==> config.mk <==
export PLATFORM = asap7
export DESIGN_NAME = perceptron_sample_loader_flat
export DESIGN_NICKNAME = d
export VERILOG_FILES = /design/src/rtl/perceptron_sample_loader_if.sv /design/src/rtl/perceptron_sample_loader.sv /design/src/flat_wrapper.sv
export SDC_FILE = /design/constraint.sdc
export NUM_CORES = 1
export LEC_CHECK = 0
export ABC_AREA = 1
export BUFFER_PORTS_ARGS = -buffer_cell BUFx2_ASAP7_75t_R
export CAP_MARGIN = 40
export CORE_MARGIN = 1
export CORE_UTILIZATION = 51
export CORNER = TC
export CTS_CLUSTER_SIZE = 28
export DETAILED_ROUTE_END_ITERATION = 7
export PLACE_DENSITY = 0.75
export SLEW_MARGIN = 20
export SYNTH_ARGS = -nofsm -noshare
export SYNTH_HDL_FRONTEND = slang
export SYNTH_HIERARCHICAL = 1
export SYNTH_MINIMUM_KEEP_SIZE = 0
export SYNTH_SLANG_ARGS = --single-unit
==> constraint.sdc <==
# times in ps, capacitances in fF
create_clock -name clk -period 290 [get_ports clk]
set_clock_uncertainty 15 [all_clocks]
set_input_delay 72.5 -clock clk [delete_from_list [all_inputs] [get_ports clk]]
set_output_delay 72.5 -clock clk [all_outputs]
set_load 2 [all_outputs]
==> src/rtl/perceptron_sample_loader_if.sv <==
// Stream interface between the byte loader, its upstream byte source and the
// downstream perceptron trainer.
interface perceptron_sample_loader_if #(
   parameter int INP_DIM   = 2,
   parameter int N_SAMPLES = 3,
   parameter int EPOCHS    = 4
);
   localparam int IDX_W = (N_SAMPLES > 1) ? $clog2(N_SAMPLES) : 1;
   localparam int EP_W  = (EPOCHS > 1) ? $clog2(EPOCHS) : 1;

   logic [7:0]           in_data;
   logic                 in_valid;
   logic                 in_ready;
   logic [8*INP_DIM-1:0] out_x;
   logic [7:0]           out_y;
   logic [IDX_W-1:0]     out_idx;
   logic [EP_W-1:0]      out_epoch;
   logic                 out_valid;
   logic                 out_ready;
   logic                 out_last;
   logic                 done;

   // slave: the loader itself; master: byte source plus trainer
   modport slave (
      input  in_data, in_valid, out_ready,
      output in_ready, out_x, out_y, out_idx, out_epoch, out_valid, out_last, done
   );

   modport master (
      output in_data, in_valid, out_ready,
      input  in_ready, out_x, out_y, out_idx, out_epoch, out_valid, out_last, done
   );
endinterface

==> src/rtl/perceptron_sample_loader.sv <==
// Loads one training set from a byte stream into a register array, then
// replays it to the trainer for EPOCHS passes.
module perceptron_sample_slot #(
   parameter int INP_DIM = 2,
   parameter int B_W     = 2
) (
   input  logic                 clk,
   input  logic                 rst_n,
   input  logic                 wr_en,
   input  logic [B_W-1:0]       wr_sel,
   input  logic [7:0]           wr_data,
   output logic [8*INP_DIM-1:0] x,
   output logic [7:0]           y
);
   logic [7:0] label_q;

   for (genvar k = 0; k < INP_DIM; k++) begin : g_feat
      logic [7:0] feat_q;
      always_ff @(posedge clk or negedge rst_n) begin
         if (!rst_n)                               feat_q <= '0;
         else if (wr_en && wr_sel == B_W'(k))     feat_q <= wr_data;
      end
      assign x[8*k +: 8] = feat_q;
   end

   // byte position INP_DIM is the label
   always_ff @(posedge clk or negedge rst_n) begin
      if (!rst_n)                                  label_q <= '0;
      else if (wr_en && wr_sel == B_W'(INP_DIM))   label_q <= wr_data;
   end

   assign y = label_q;
endmodule

module perceptron_sample_loader #(
   parameter int INP_DIM   = 2,
   parameter int N_SAMPLES = 3,
   parameter int EPOCHS    = 4
) (
   input  logic                           clk,
   input  logic                           rst_n,
   input  logic                           clear,
   perceptron_sample_loader_if.slave      bus
);
   localparam int IDX_W = (N_SAMPLES > 1) ? $clog2(N_SAMPLES) : 1;
   localparam int EP_W  = (EPOCHS > 1) ? $clog2(EPOCHS) : 1;
   localparam int B_W   = $clog2(INP_DIM + 1);
   localparam int X_W   = 8 * INP_DIM;

   typedef enum logic [1:0] {S_LOAD, S_REPLAY, S_DONE} state_t;

   state_t           state, state_nxt;
   logic [B_W-1:0]   b, b_nxt;
   logic [IDX_W-1:0] s, s_nxt;
   logic [IDX_W-1:0] idx, idx_nxt;
   logic [EP_W-1:0]  epoch, epoch_nxt;

   logic in_fire, out_fire;
   logic [N_SAMPLES-1:0][X_W-1:0] slot_x;
   logic [N_SAMPLES-1:0][7:0]     slot_y;
   logic [X_W-1:0] sel_x;
   logic [7:0]     sel_y;

   // clear blocks both handshakes in its cycle
   assign in_fire  = (state == S_LOAD) && bus.in_valid && !clear;
   assign out_fire = (state == S_REPLAY) && bus.out_ready && !clear;

   always_ff @(posedge clk or negedge rst_n) begin
      if (!rst_n) begin
         state <= S_LOAD;
         b     <= '0;
         s     <= '0;
         idx   <= '0;
         epoch <= '0;
      end else begin
         state <= state_nxt;
         b     <= b_nxt;
         s     <= s_nxt;
         idx   <= idx_nxt;
         epoch <= epoch_nxt;
      end
   end

   always_comb begin
      state_nxt = state;
      b_nxt     = b;
      s_nxt     = s;
      idx_nxt   = idx;
      epoch_nxt = epoch;
      if (clear) begin
         state_nxt = S_LOAD;
         b_nxt     = '0;
         s_nxt     = '0;
         idx_nxt   = '0;
         epoch_nxt = '0;
      end else begin
         case (state)
            S_LOAD: begin
               if (in_fire) begin
                  if (b == B_W'(INP_DIM)) begin
                     b_nxt = '0;
                     if (s == IDX_W'(N_SAMPLES - 1)) begin
                        s_nxt     = '0;
                        idx_nxt   = '0;
                        epoch_nxt = '0;
                        state_nxt = S_REPLAY;
                     end else begin
                        s_nxt = s + IDX_W'(1);
                     end
                  end else begin
                     b_nxt = b + B_W'(1);
                  end
               end
            end
            S_REPLAY: begin
               if (out_fire) begin
                  if (idx == IDX_W'(N_SAMPLES - 1)) begin
                     idx_nxt = '0;
                     if (epoch == EP_W'(EPOCHS - 1)) state_nxt = S_DONE;
                     else                              epoch_nxt = epoch + EP_W'(1);
                  end else begin
                     idx_nxt = idx + IDX_W'(1);
                  end
               end
            end
            S_DONE:  state_nxt = S_DONE;
            default: state_nxt = S_LOAD;
         endcase
      end
   end

   for (genvar i = 0; i < N_SAMPLES; i++) begin : g_slot
      perceptron_sample_slot #(.INP_DIM(INP_DIM), .B_W(B_W)) u_slot (
         .clk     (clk),
         .rst_n   (rst_n),
         .wr_en   (in_fire && s == IDX_W'(i)),
         .wr_sel  (b),
         .wr_data (bus.in_data),
         .x       (slot_x[i]),
         .y       (slot_y[i])
      );
   end

   // compare-based select keeps the mux legal when N_SAMPLES is not a power of two
   always_comb begin
      sel_x = '0;
      sel_y = '0;
      for (int i = 0; i < N_SAMPLES; i++) begin
         if (idx == IDX_W'(i)) begin
            sel_x = slot_x[i];
            sel_y = slot_y[i];
         end
      end
   end

   assign bus.in_ready  = (state == S_LOAD);
   assign bus.out_valid = (state == S_REPLAY);
   assign bus.done      = (state == S_DONE);
   assign bus.out_last  = (state == S_REPLAY) && (idx == IDX_W'(N_SAMPLES - 1));
   assign bus.out_x     = sel_x;
   assign bus.out_y     = sel_y;
   assign bus.out_idx   = idx;
   assign bus.out_epoch = epoch;
endmodule

==> src/flat_wrapper.sv <==
// flat-port wrapper written by rule: the top's interface ports become plain ports
module perceptron_sample_loader_flat 
#(
   parameter int INP_DIM   = 2,
   parameter int N_SAMPLES = 3,
   parameter int EPOCHS    = 4
)
  (clk, rst_n, clear, bus_in_data, bus_in_valid, bus_out_ready, bus_in_ready, bus_out_x, bus_out_y, bus_out_idx, bus_out_epoch, bus_out_valid, bus_out_last, bus_done);
  perceptron_sample_loader_if #(.INP_DIM(INP_DIM), .N_SAMPLES(N_SAMPLES), .EPOCHS(EPOCHS)) bus_i ();
  input  logic clk;
  input  logic rst_n;
  input  logic clear;
  input wire logic [$bits(bus_i.in_data)-1:0] bus_in_data;
  input wire logic [$bits(bus_i.in_valid)-1:0] bus_in_valid;
  input wire logic [$bits(bus_i.out_ready)-1:0] bus_out_ready;
  output wire logic [$bits(bus_i.in_ready)-1:0] bus_in_ready;
  output wire logic [$bits(bus_i.out_x)-1:0] bus_out_x;
  output wire logic [$bits(bus_i.out_y)-1:0] bus_out_y;
  output wire logic [$bits(bus_i.out_idx)-1:0] bus_out_idx;
  output wire logic [$bits(bus_i.out_epoch)-1:0] bus_out_epoch;
  output wire logic [$bits(bus_i.out_valid)-1:0] bus_out_valid;
  output wire logic [$bits(bus_i.out_last)-1:0] bus_out_last;
  output wire logic [$bits(bus_i.done)-1:0] bus_done;
  assign bus_i.in_data = bus_in_data;
  assign bus_i.in_valid = bus_in_valid;
  assign bus_i.out_ready = bus_out_ready;
  assign bus_in_ready = bus_i.in_ready;
  assign bus_out_x = bus_i.out_x;
  assign bus_out_y = bus_i.out_y;
  assign bus_out_idx = bus_i.out_idx;
  assign bus_out_epoch = bus_i.out_epoch;
  assign bus_out_valid = bus_i.out_valid;
  assign bus_out_last = bus_i.out_last;
  assign bus_done = bus_i.done;
  perceptron_sample_loader #(.INP_DIM(INP_DIM), .N_SAMPLES(N_SAMPLES), .EPOCHS(EPOCHS)) u_core (.clk(clk), .rst_n(rst_n), .clear(clear), .bus(bus_i));
endmodule
Yosys cells after proc, flatten, opt, wreduce, memory -nomap -nowiden
Cells that the tools add are included.

storage, ports and cells
  flip-flop bits (word level) = 82
  bits of input ports = 13
  output and inout bits = 32
  word-level logic and storage cells = 100

cells by class
  add/subtract/negate cells = 4
  eq/ne operators = 16
  multiplexer cells = 35
  reduce and logical (&&, ||, !) cells = 31

operators by type and width
  kind                                                                   count
  2-bit 2-to-1 mux                                                       26
  16-bit 2-to-1 mux                                                      3
  8-bit 2-to-1 mux                                                       3
  3-bit by 2-bit != test with 1-bit output, second input constant        6
  1-bit logical AND                                                      17
  2-bit equality test, second input constant                             5
  2-bit by 1-bit adder with 2-bit output, second input constant          4
  2-bit by 1-bit equality test with 1-bit output, second input constant  4
  2-bit logical NOT                                                      4
  2-bit one-hot mux with 2 select lines                                  2
  7-bit AND reduction                                                    1
  2-bit one-hot mux with 3 select lines                                  1
  6-bit AND reduction                                                    1
  2-bit nonzero test                                                     3
  5-bit AND reduction                                                    1
  3-bit != test, second input constant                                   1
  3-bit AND reduction                                                    1
  3-bit nonzero test                                                     1
  2-bit AND reduction                                                    1
  1-bit logical NOT                                                      1

Depth between registers and ports, before layout
Gate-level depths: netlist of run 1.

  word-level depth = 6
  gate-level depth with buffers = 8
  mapped depth without buffers = 7

Modules after synthesis
Netlist of run 1, hierarchy kept.

modules (own cells, without submodules)
  module                    instances  cells each  area an instance (sq um)  sequential area each (sq um)
  perceptron_sample_slot    3          126         19.406                    9.098
  perceptron_sample_loader  1          149         18.210                    3.791

Worst setup path before layout of run 1
No wires, ideal clock.

  path type = reg-to-reg
  from = register u_core.state[1]
  to = register u_core.g_slot[2].u_slot.g_feat[0].feat_q[0]
  setup time = 23.2 ps
  arrival time = 232.6 ps
  data required time = 251.8 ps
  path slack = 19.2 ps
  stages on the path, launching flop included = 8
  buffers on the path = 1
  period minus slack after synthesis = 270.8 ps
  cells stage by stage = DFFASRHQNx1 -> NAND2x1 -> NOR2x1 -> AND2x2 -> BUFx6f -> NAND2x2 -> OAI21x1 -> NAND2x1

on the way
  word-level cells in the longest chain between the ends = 5

RTL lines
  item                            line                             source
  start, declared                 perceptron_sample_loader.sv:52   state_t state, state_nxt;
  start signal, assigned          perceptron_sample_loader.sv:76   state <= state_nxt;
  2-bit logical NOT               perceptron_sample_loader.sv:65   assign in_fire = (state == S_LOAD) && bus.in_valid && !clear;
  1-bit logical AND (2 in a row)  perceptron_sample_loader.sv:65
  1-bit logical AND               perceptron_sample_loader.sv:136  .wr_en (in_fire && s == IDX_W'(i)),
  1-bit logical AND               perceptron_sample_loader.sv:21   else if (wr_en && wr_sel == B_W'(k)) feat_q <= wr_data;
  end signal, assigned            perceptron_sample_loader.sv:21
  end, declared                   perceptron_sample_loader.sv:18   logic [7:0] feat_q;

Every way passes these cells.
A chain may end at the register's enable or synchronous reset.

Final worst setup path of run 1
  from = register u_core.idx[0] (netlist: u_core/bus.out_idx[0])
  to = output bus_out_y[7]

on the way
  word-level cells in the longest chain between the ends = 4
  elaborated cells on any way between the ends = 6
  classes of those cells = eq/ne: 2; mux: 3; reduce/logical: 1

RTL lines
  item                           line                             source
  start, declared                perceptron_sample_loader.sv:55   logic [IDX_W-1:0] idx, idx_nxt;
  start signal, assigned         perceptron_sample_loader.sv:79   idx <= idx_nxt;
  2-bit logical NOT              perceptron_sample_loader.sv:149  if (idx == IDX_W'(i)) begin
  8-bit 2-to-1 mux (2 in a row)  perceptron_sample_loader.sv:149
  8-bit 2-to-1 mux (*)           perceptron_sample_loader.sv:149
  end, declared                  flat_wrapper.sv:18               output wire logic [$bits(bus_i.out_y)-1:0] bus_out_y;

Every way passes the cells marked *; elsewhere a longest branch is shown, timed or not.

==> metrics.cfg, run 1 <==
[detailed_routing]
vias_per_cell = 7.001
wl_m2_um = 585
ant_nets = 0
m3WireLength_um = 872
drtPass1Iterations = 3
wl_m4_um = 202
top_layer = M5
vias = 5433
avgRoutedWirePerCell_um = 2.204
drcViolationCount = 0
wl_mm = 1.710
first_iter_violations = 156

[power]
leakage_nw = 66.28
powerDensity_nw_per_um2 = 15840
ir_worst_vdd_uv = 4472

[timing]
worst_pin_slew_ps = 201.9
post-route-min-period_ps = 351.7
worst_slack_ps = -61.74
holdWs_ps = 3.908
finalSetupViolCount = 29
fin_crit_sh_pct = 121.3
hold_viol_final = 0
grt_setup_unrepaired = true
setup_tns_ps = -1441
max_slew_margin_pct = 36.91
fmax_mhz = 2843
drv_slew = 0

[floorplanning]
placementRows = 45
core-area_um2 = 148.3
die-area_um2 = 202.8
die_y_um = 14.24
start_util_pct = 51.54
die_w_um = 14.24
io_pins = 45

[place]
port_buffers = 44
place_area_um2 = 83.89
gp_routability_congestion = 0.5525
detailed_place_hpwl_mm = 1.099
dp_cells = 735

[worst_setup_path]
worst_ep_required_time_ps = 203
worst_setup_path_start_kind = flip-flop
worst-setup-path-type = reg -> out
startpoint = u_core/bus.out_idx[0]
arrival_ps = 264
rr_startpoint = u_core/state[0]
path_max_fanout = 24
r2r_setup_slack_ps = 6
crit_path_end_kind = output pin
r2r-end = u_core/g_slot[2].u_slot/y[0]
ff2ff_path_depth = 8

[clock_network]
clk_pin_slew_ps = 26
cts_tree = built
cts_hold_buffers = 0
numClockSinks = 82
root_buffer = BUFx4
htreeDepth = 3
cts_buffers = 9
clockBufferDepth = 2
clk_latency_ps = 66

[synthesis]
yosysTopAreaCellShare_pct = 40.67
async_flop_share_pct = 100.0
yosysMostFrequentCell = OAI21x1
synthFlopType = DFFASRHQNx1
synth_top_cells_by_area = DFFASRHQNx1, OAI21x1, INVx1
ys_warn_count = 36
synthesis.area_um2 = 76.43
synth.avg_cell_area_um2 = 0.1450
synth_common_cells = OAI21x1, INVx1, DFFASRHQNx1
yosysSeqAreaShare_pct = 40.67
syn_inst = 527
yosysUniqueCellTypes = 28
synth_seq_cells = 82
synth_top_cell_by_area = DFFASRHQNx1

[outcome]
status = finished with violations
violations = negative setup slack

[cells_and_area]
fillCellCount = 759
multi_input_area_um2 = 36.71
area_growth_syn_to_layout_pct = 17.11
nNetsFinal = 694
drive_above_1_share_pct = 22.74
n_antenna_cell = 0
stdcell_area_um2 = 89.51
fin_util_pct = 60.36
finalNonFillerCells = 776
final-seq-area_um2 = 31.08

[global_routing]
grtUsageTotal_pct = 10.74
grt_first_pass_wirelength_mm = 2.636
grt_pass1_vias = 4957
grt_overflow = 0
grt_max_degree = 83

[run]
maxCapViolations = 0

[worst_hold_path]
hold_path.class = in -> async

## layout by cell type (no fill, tap or decap)
| cell type | instances |
|---|---|
| OAI21x1 | 131 |
| INVx1 | 104 |
| DFFASRHQNx1 | 82 |
| TIEHIx1 | 82 |
| BUFx3 | 45 |
| NAND2x1 | 32 |
| AND3x1 | 27 |
| NAND3x1 | 27 |
| AO221x1 | 24 |
| BUFx2 | 22 |
| NAND2x2 | 19 |
| BUFx6f | 16 |
| NOR2x2 | 13 |
| NOR2x1 | 10 |
| BUFx4 | 9 |
| INVx2 | 8 |
| INVx3 | 5 |
| AO21x1 | 5 |
| BUFx10 | 3 |
| AND2x2 | 3 |
| AND2x4 | 3 |
| NAND3x2 | 3 |
| BUFx4f | 2 |
| AND4x1 | 2 |
| AOI21x1 | 2 |
| INVx5 | 1 |
| INVx8 | 1 |
| INVx6 | 1 |
| AND3x4 | 1 |
| NOR3x1 | 1 |
| OR3x1 | 1 |
| BUFx5 | 1 |
## report_power, final
part | internal (mW) | switching [mW] | total [mW]
Combinational | 0.309 | 0.476 | 0.785
Sequential | 0.382 | 0.0334 | 0.415
Clock | 0.0964 | 0.121 | 0.218
## final cells by class
class	count	share of cell area (%)
clock inverters	3	0.2769
flip-flops and latches	82	34.73
repair buffers	85	9.252
clock buffers	13	1.645
multi-input cells	304	41.02
well taps	90	2.932
inverters	117	6.141
tie cells	82	4.007
## flip-flops by register name, summed over array words and instances (netlist names)
| name | count |
|---|---|
| u_core/b | 2 |
| u_core/g_slot.u_slot/y | 24 |
| u_core/g_slot.u_slot/g_feat.feat_q | 48 |
| u_core/bus.out_epoch | 2 |
| u_core/state | 2 |
| u_core/s | 2 |
| u_core/bus.out_idx | 2 |
## layer usage
layer | vias up | track usage (%)
M1 | 1940 | -
M2 | 3037 | 24.51
M3 | 411 | 21.58
M4 | 45 | 3.255
M5 | 0 | 3.247
M6 | 0 | 0
M7 | - | 0
## cell families after synthesis
family                 synth area share (%)
AND/OR/NAND/NOR                       21.33
buffers and inverters                 12.32
flip-flops                            40.67
other                                0.2289
AO/OA/AOI/OAI                         25.45
## timing repair
item,CTS,global route
resized for setup,46,16
setup buffers,14,7
pin swaps,11,9
gates cloned,6,0
setup endpoints to repair,29,41
## critical path, stage by stage (launching register included)
cell,delay [ps]
DFFASRHQNx1,68
BUFx5,41
AND3x1,25
AO221x1,34
BUFx3,22
## worst max path at each step
stage / endpoint / cells after the start
2_1_floorplan: u_core/g_slot[2].u_slot/g_feat[0].feat_q[0] / 7
3_3_place_gp: bus_out_x[9] / 5
3_5_place_dp: bus_out_x[9] / 5
4_1_cts: bus_out_x[9] / 5
5_1_grt: bus_out_x[9] / 5
6_report: bus_out_y[7] / 4
## per-stage QoR
stage,setup slack (ps),power [mW]
5_1_grt,-70.92,1.463
2_1_floorplan,19.22,0.9910
3_5_place_dp,-11.42,1.104
3_3_place_gp,-9.663,1.095
6_report,-61.74,1.418
4_1_cts,-61.74,1.387
(Power assumes the default switching activity.)
==> run 2: changes to the inputs <==
==> constraint.sdc (replaced) <==
# times in ps, capacitances in fF
create_clock -name clk -period 434 [get_ports clk]
set_clock_uncertainty 15 [all_clocks]
set_input_delay 108.5 -clock clk [delete_from_list [all_inputs] [get_ports clk]]
set_output_delay 108.5 -clock clk [all_outputs]
set_load 2 [all_outputs]
==> run 2 against run 1 <==
The flow now finishes without violations. Critical path depth stayed put. Core utilization is 3.8 points lower. Via count is 5.4% lower. Worst setup slack better by 84 ps. Routed wire length is 12% lower.
==> metrics.cfg, run 2 (same netlist as run 1, synthesis figures left out) <==
[outcome]
status = finished, final reports clean

[cells_and_area]
layout_commonest_cell = OAI21x1
stdcell_area_um2 = 83.91  ; -6.3%
largest_reg_flops = 48  ; unchanged
top_register = u_core/g_slot.u_slot/g_feat.feat_q
final_cell_mix = OAI21x1, INVx1, DFFASRHQNx1, TIEHIx1, BUFx2
drive_above_1_share_pct = 17.47  ; -5.3 points
n_antenna_cell = 0  ; unchanged
area_growth_syn_to_layout_pct = 9.787
nNetsFinal = 655  ; -5.6%

[worst_setup_path]
worst_ep_required_time_ps = 311  ; +108 ps
cpMaxStageDelayCell = DFFASRHQNx1
worst-setup-path-type = reg -> out
cp_cell_sequence = INVx2 -> NOR2x2 -> AO221x1 -> BUFx2
worst_setup_path_start_kind = flip-flop
crit_path_end_kind = output pin
arrival_ps = 289  ; +24 ps
slowest_delay_ps = 79  ; +11 ps
path_max_fanout = 25  ; +4.2%

[clock_network]
clk_latency_ps = 64  ; -2 ps
cts_hold_buffers = 0  ; unchanged
clk_pin_slew_ps = 25  ; about the same
htreeDepth = 3  ; unchanged
cts_resized = 0  ; -100%
cts_buffers = 9  ; unchanged
cts_tree = built
cts_setup_buffers = 0  ; -14
numClockSinks = 82  ; unchanged
root_buffer = BUFx4
clockBufferDepth = 2  ; unchanged

[detailed_routing]
drcViolationCount = 0  ; unchanged
vias_per_cell = 6.973  ; -0.41%
wl_mm = 1.497  ; -12%
first_iter_violations = 121  ; -22%
vias = 5139  ; -5.4%
ant_nets = 0  ; unchanged
drtPass1Iterations = 4  ; +1
avgRoutedWirePerCell_um = 2.031  ; -7.8%

[power]
switchingPower_mw = 0.3859  ; -39%
p_int_mw = 0.4635  ; -41%
p_clk_share_pct = 15.4  ; about the same
powerDensity_nw_per_um2 = 10120  ; -36%
ir_worst_vdd_uv = 2604  ; -42%
seq_power_share_pct = 33.1  ; +3.8 points
p_sw_share_pct = 45.43  ; +0.95 points
leakage_nw = 55.13  ; -17%
p_comb_share_pct = 51.5  ; -3.9 points
power_mw = 0.8495  ; -40%

[floorplanning]
core-area_um2 = 148.3  ; unchanged
die_w_um = 14.24  ; unchanged
start_util_pct = 51.54  ; unchanged
io_pins = 45  ; unchanged
placementRows = 45  ; unchanged
die-area_um2 = 202.8  ; unchanged
die_y_um = 14.24  ; unchanged

[global_routing]
grt_pass1_vias = 4542  ; -8.4%
grt_max_degree = 83  ; unchanged
grtUsageTotal_pct = 9.399  ; -1.3 points
grt_first_pass_wirelength_mm = 2.333  ; -11%
grt_overflow = 0  ; unchanged

[worst_hold_path]
hold_path.class = in -> async

[place]
gp_routability_congestion = 0.5494  ; -0.56%
place_area_um2 = 82.23  ; -2.0%
detailed_place_hpwl_mm = 1.070  ; -2.6%
port_buffers = 44  ; unchanged

[timing]
holdWs_ps = 43.16  ; +39.25 ps
drv_slew = 0  ; unchanged
setup_tns_ps = 0  ; +1441 ps
grt_setup_unrepaired = false
fmax_mhz = 2427
finalSetupViolCount = 0  ; -100%
worst_pin_slew_ps = 198.8  ; -3.084 ps
max_slew_margin_pct = 37.88  ; +0.96 points
post-route-min-period_ps = 412.1
hold_viol_final = 0  ; unchanged
fin_crit_sh_pct = 94.96

[run]
maxCapViolations = 0  ; unchanged

[run 2: metrics by stage]
stage	cells	util, %	setup WS, ps
floorplan	605	-	130.1
global placement	720	55.46	72.33
detailed placement	720	55.46	69.16
CTS	736	56.49	10.19
global route	737	56.59	11.12
finish	737	56.59	21.89
[run 2: path summary, 6_finish.rpt]
check                                                            startpoint                                     endpoint  slack, ps  cells past startpoint
worst min-delay path                                                  rst_n  u_core/g_slot[2].u_slot/g_feat[0].feat_q[0]         43                      2
max in group asynchronous                                             rst_n  u_core/g_slot[0].u_slot/g_feat[0].feat_q[5]        290                      2
worst max-delay path                                  u_core/bus.out_idx[1]                                 bus_out_y[7]         22                      4
min in group clk                u_core/g_slot[2].u_slot/g_feat[0].feat_q[5]  u_core/g_slot[2].u_slot/g_feat[0].feat_q[5]         49                      3
worst max register to register                              u_core/state[1]  u_core/g_slot[2].u_slot/g_feat[0].feat_q[4]         88                      6
worst min register to register  u_core/g_slot[2].u_slot/g_feat[0].feat_q[5]  u_core/g_slot[2].u_slot/g_feat[0].feat_q[5]         49                      3
[run 2: power by group through the flow]
stage                     Clock [mW]  Sequential (mW)  Combinational (mW)
final                          0.131            0.281               0.438
after detailed placement           0            0.289               0.433
after global routing           0.138            0.284               0.459
after floorplan                    0            0.284               0.379
after global placement             0            0.288               0.429
after CTS                      0.131            0.283               0.434
[run 2: routing by layer]
layer | global-route usage (%) | routed length [um] | vias up
M7 | 0 | 0 | -
M6 | 0 | 0 | 0
M5 | 2.810 | 40 | 0
M4 | 2.476 | 145 | 41
M3 | 18.77 | 760 | 342
M2 | 22.01 | 551 | 2899
M1 | - | - | 1857
[run 2: critical path, delay by kind of cell (launching register included)]
family                 cells  cell delay [ps]
DFF                        1               79
buffers and inverters      2               52
AOI/OAI and AO/OA          1               46
and+or+nand+nor            1               42
[run 2: final cells by class]
| type | count | area, um^2 |
|---|---|---|
| Inverter | 117 | 5.395 |
| Clock buffer | 14 | 1.385 |
| Multi-Input combinational cell | 299 | 35.75 |
| Clock inverter | 2 | 0.1458 |
| Fill cell | 751 | 64.37 |
| Tie cell | 82 | 3.587 |
| Sequential cell | 82 | 31.08 |
| Tap cell | 90 | 2.624 |
| Timing Repair Buffer | 51 | 3.937 |
==> run 3: changes to the inputs <==
--- a/config.mk
+++ b/config.mk
@@ -11,9 +11,10 @@
 export CORE_MARGIN = 1
 export CORE_UTILIZATION = 51
 export CORNER = TC
-export CTS_CLUSTER_SIZE = 28
+export CTS_CLUSTER_SIZE = 12
 export DETAILED_ROUTE_END_ITERATION = 7
 export PLACE_DENSITY = 0.75
+export SETUP_SLACK_MARGIN = 40.0
 export SLEW_MARGIN = 20
 export SYNTH_ARGS = -nofsm -noshare
 export SYNTH_HDL_FRONTEND = slang
==> run 3 against run 2 <==
Clock-buffer cell count is the same. Routed wire length up 8.2%. Sequential share of layout area shrank 0.82 points. Sequential power is essentially flat. Worst setup slack gained 25 ps. Cell area is 2.3% higher. Critical path type unchanged. Critical path depth is 1 higher. Largest cell class unchanged. Die area is the same. Combinational power grew 6.4%. Non-clock buffer count increased by 8.
==> metrics.cfg, run 3 (same netlist as run 1, synthesis figures left out) <==
[cells_and_area]
nNetsFinal = 669  ; +2.1%
finalNonFillerCells = 751  ; +1.9%
area_growth_syn_to_layout_pct = 12.27
fillCellCount = 733  ; -2.4%
layout_commonest_cell = OAI21x1
top_register = u_core/g_slot.u_slot/g_feat.feat_q
drive_above_1_share_pct = 19.06  ; +1.6 points
largest_reg_flops = 48  ; unchanged
n_antenna_cell = 0  ; unchanged
fin_util_pct = 57.87  ; +1.3 points
final_cell_mix = OAI21x1, INVx1, DFFASRHQNx1, TIEHIx1, BUFx2

[timing]
drv_slew = 0  ; unchanged
worst_slack_ps = 47.00  ; +25.11 ps
post-route-min-period_ps = 387.0  ; -25.11 ps
worst_pin_slew_ps = 191.1  ; -7.701 ps
grt_setup_unrepaired = true
hold_viol_final = 0  ; unchanged
max_slew_margin_pct = 40.28  ; +2.4 points
fmax_mhz = 2584  ; +6.5%
fin_crit_sh_pct = 89.17  ; -5.8 points
finalSetupViolCount = 0  ; unchanged
setup_tns_ps = 0  ; unchanged

[clock_network]
cts_buffers = 9  ; unchanged
root_buffer = BUFx4
cts_hold_buffers = 0  ; unchanged
clockBufferDepth = 2  ; unchanged
cts_tree = built
htreeDepth = 3  ; unchanged
clk_latency_ps = 64  ; about the same
numClockSinks = 82  ; unchanged
clk_pin_slew_ps = 25  ; about the same

[global_routing]
grt_pass1_vias = 4568  ; +0.57%
grt_max_degree = 83  ; unchanged
grt_first_pass_wirelength_mm = 2.399  ; +2.8%
grtUsageTotal_pct = 9.740  ; +0.34 points
grt_overflow = 0  ; unchanged

[detailed_routing]
vias = 5257  ; +2.3%
avgRoutedWirePerCell_um = 2.157  ; +6.2%
drtPass1Iterations = 4  ; unchanged
vias_per_cell = 7.000  ; +0.39%
wl_mm = 1.620  ; +8.2%
ant_nets = 0  ; unchanged
first_iter_violations = 121  ; unchanged
drcViolationCount = 0  ; unchanged

[power]
powerDensity_nw_per_um2 = 10220  ; +0.93%
ir_worst_vdd_uv = 2599  ; -0.20%
leakage_nw = 58.52  ; +6.1%

[worst_setup_path]
r2r-end = u_core/g_slot[2].u_slot/y[0]
path_max_fanout = 24  ; -4.0%
ff2ff_path_depth = 6  ; unchanged
worst_ep_required_time_ps = 311  ; about the same
worst-setup-path-type = reg -> out
arrival_ps = 264  ; -25 ps
worst_setup_path_start_kind = flip-flop
crit_path_end_kind = output pin
rr_startpoint = u_core/state[1]
r2r_setup_slack_ps = 88  ; about the same

[floorplanning]
core-area_um2 = 148.3  ; unchanged
die_y_um = 14.24  ; unchanged
start_util_pct = 51.54  ; unchanged
io_pins = 45  ; unchanged
die_w_um = 14.24  ; unchanged
placementRows = 45  ; unchanged
die-area_um2 = 202.8  ; unchanged

[worst_hold_path]
hold_path.class = in -> async

[run]
maxCapViolations = 0  ; unchanged

[place]
dp_cells = 720  ; unchanged
detailed_place_hpwl_mm = 1.070  ; unchanged
port_buffers = 44  ; unchanged
gp_routability_congestion = 0.5494  ; unchanged
pre_cts_slack_ps = 69.16  ; unchanged

[outcome]
status = finished, final reports clean

-- run 3: what timing repair did --
item	in CTS	in global routing
setup endpoints to repair	25	25
resized for setup	9	5
cloned	3	4
setup buffers	5	3
pin swaps	3	3
hold endpoints to repair	0	0
-- run 3: worst max-delay path, stage by stage (launching register included) --
cell         delay, ps
DFFASRHQNx1         63
BUFx6f              29
BUFx12f             25
AND3x1              21
AO221x1             33
BUFx2               24
-- run 3: cell type report --
| type | count | area [um^2] | area share (%) |
|---|---|---|---|
| tie cells | 82 | 3.587 | 4.180 |
| clock buffers | 14 | 1.385 | 1.614 |
| multi-input cells | 305 | 36.57 | 42.62 |
| flip-flops and latches | 82 | 31.08 | 36.23 |
| well taps | 90 | 2.624 | 3.059 |
| inverters | 117 | 5.409 | 6.304 |
| clock inverters | 2 | 0.1458 | 0.1699 |
| repair buffers | 59 | 5.001 | 5.828 |
-- run 3: metal layers --
metal	wire [um]	track usage, %	up-vias	part of all wire, %
M3	826	19.49	367	51
M7	0	0	-	0
M1	-	-	1891	-
M2	564	23.12	2956	35
M5	39	2.727	0	2.4
M6	0	0	0	0
M4	190	2.356	43	12
-- run 3: how the worst max path moves through the flow --
stage | startpoint | slack, ps | endpoint
after floorplan | u_core/bus.out_idx[1] | 130 | bus_out_x[14]
after global placement | clear | 72 | u_core/g_slot[1].u_slot/g_feat[0].feat_q[1]
after detailed placement | clear | 69 | u_core/g_slot[1].u_slot/g_feat[0].feat_q[1]
after CTS | u_core/bus.out_idx[1] | 36 | bus_out_y[4]
after global routing | u_core/bus.out_idx[0] | 38 | bus_out_x[6]
final | u_core/bus.out_idx[0] | 47 | bus_out_x[6]
-- run 3: report_power, final --
| group | internal, mW | switching (mW) | leakage [nW] |
|---|---|---|---|
| sequential | 0.255 | 0.0253 | 12.4 |
| combinational | 0.165 | 0.300 | 44.4 |
| clock | 0.0558 | 0.0747 | 1.74 |
-- run 3: metrics by stage --
step,area (um^2),hold WS [ps],power (mW)
after floorplan,79.84,47.85,0.6622
after CTS,84.83,49.15,0.8625
after global routing,85.80,39.42,0.9082
final,85.80,44.32,0.8768
after global placement,82.23,49.55,0.7174
after detailed placement,82.23,49.79,0.7224
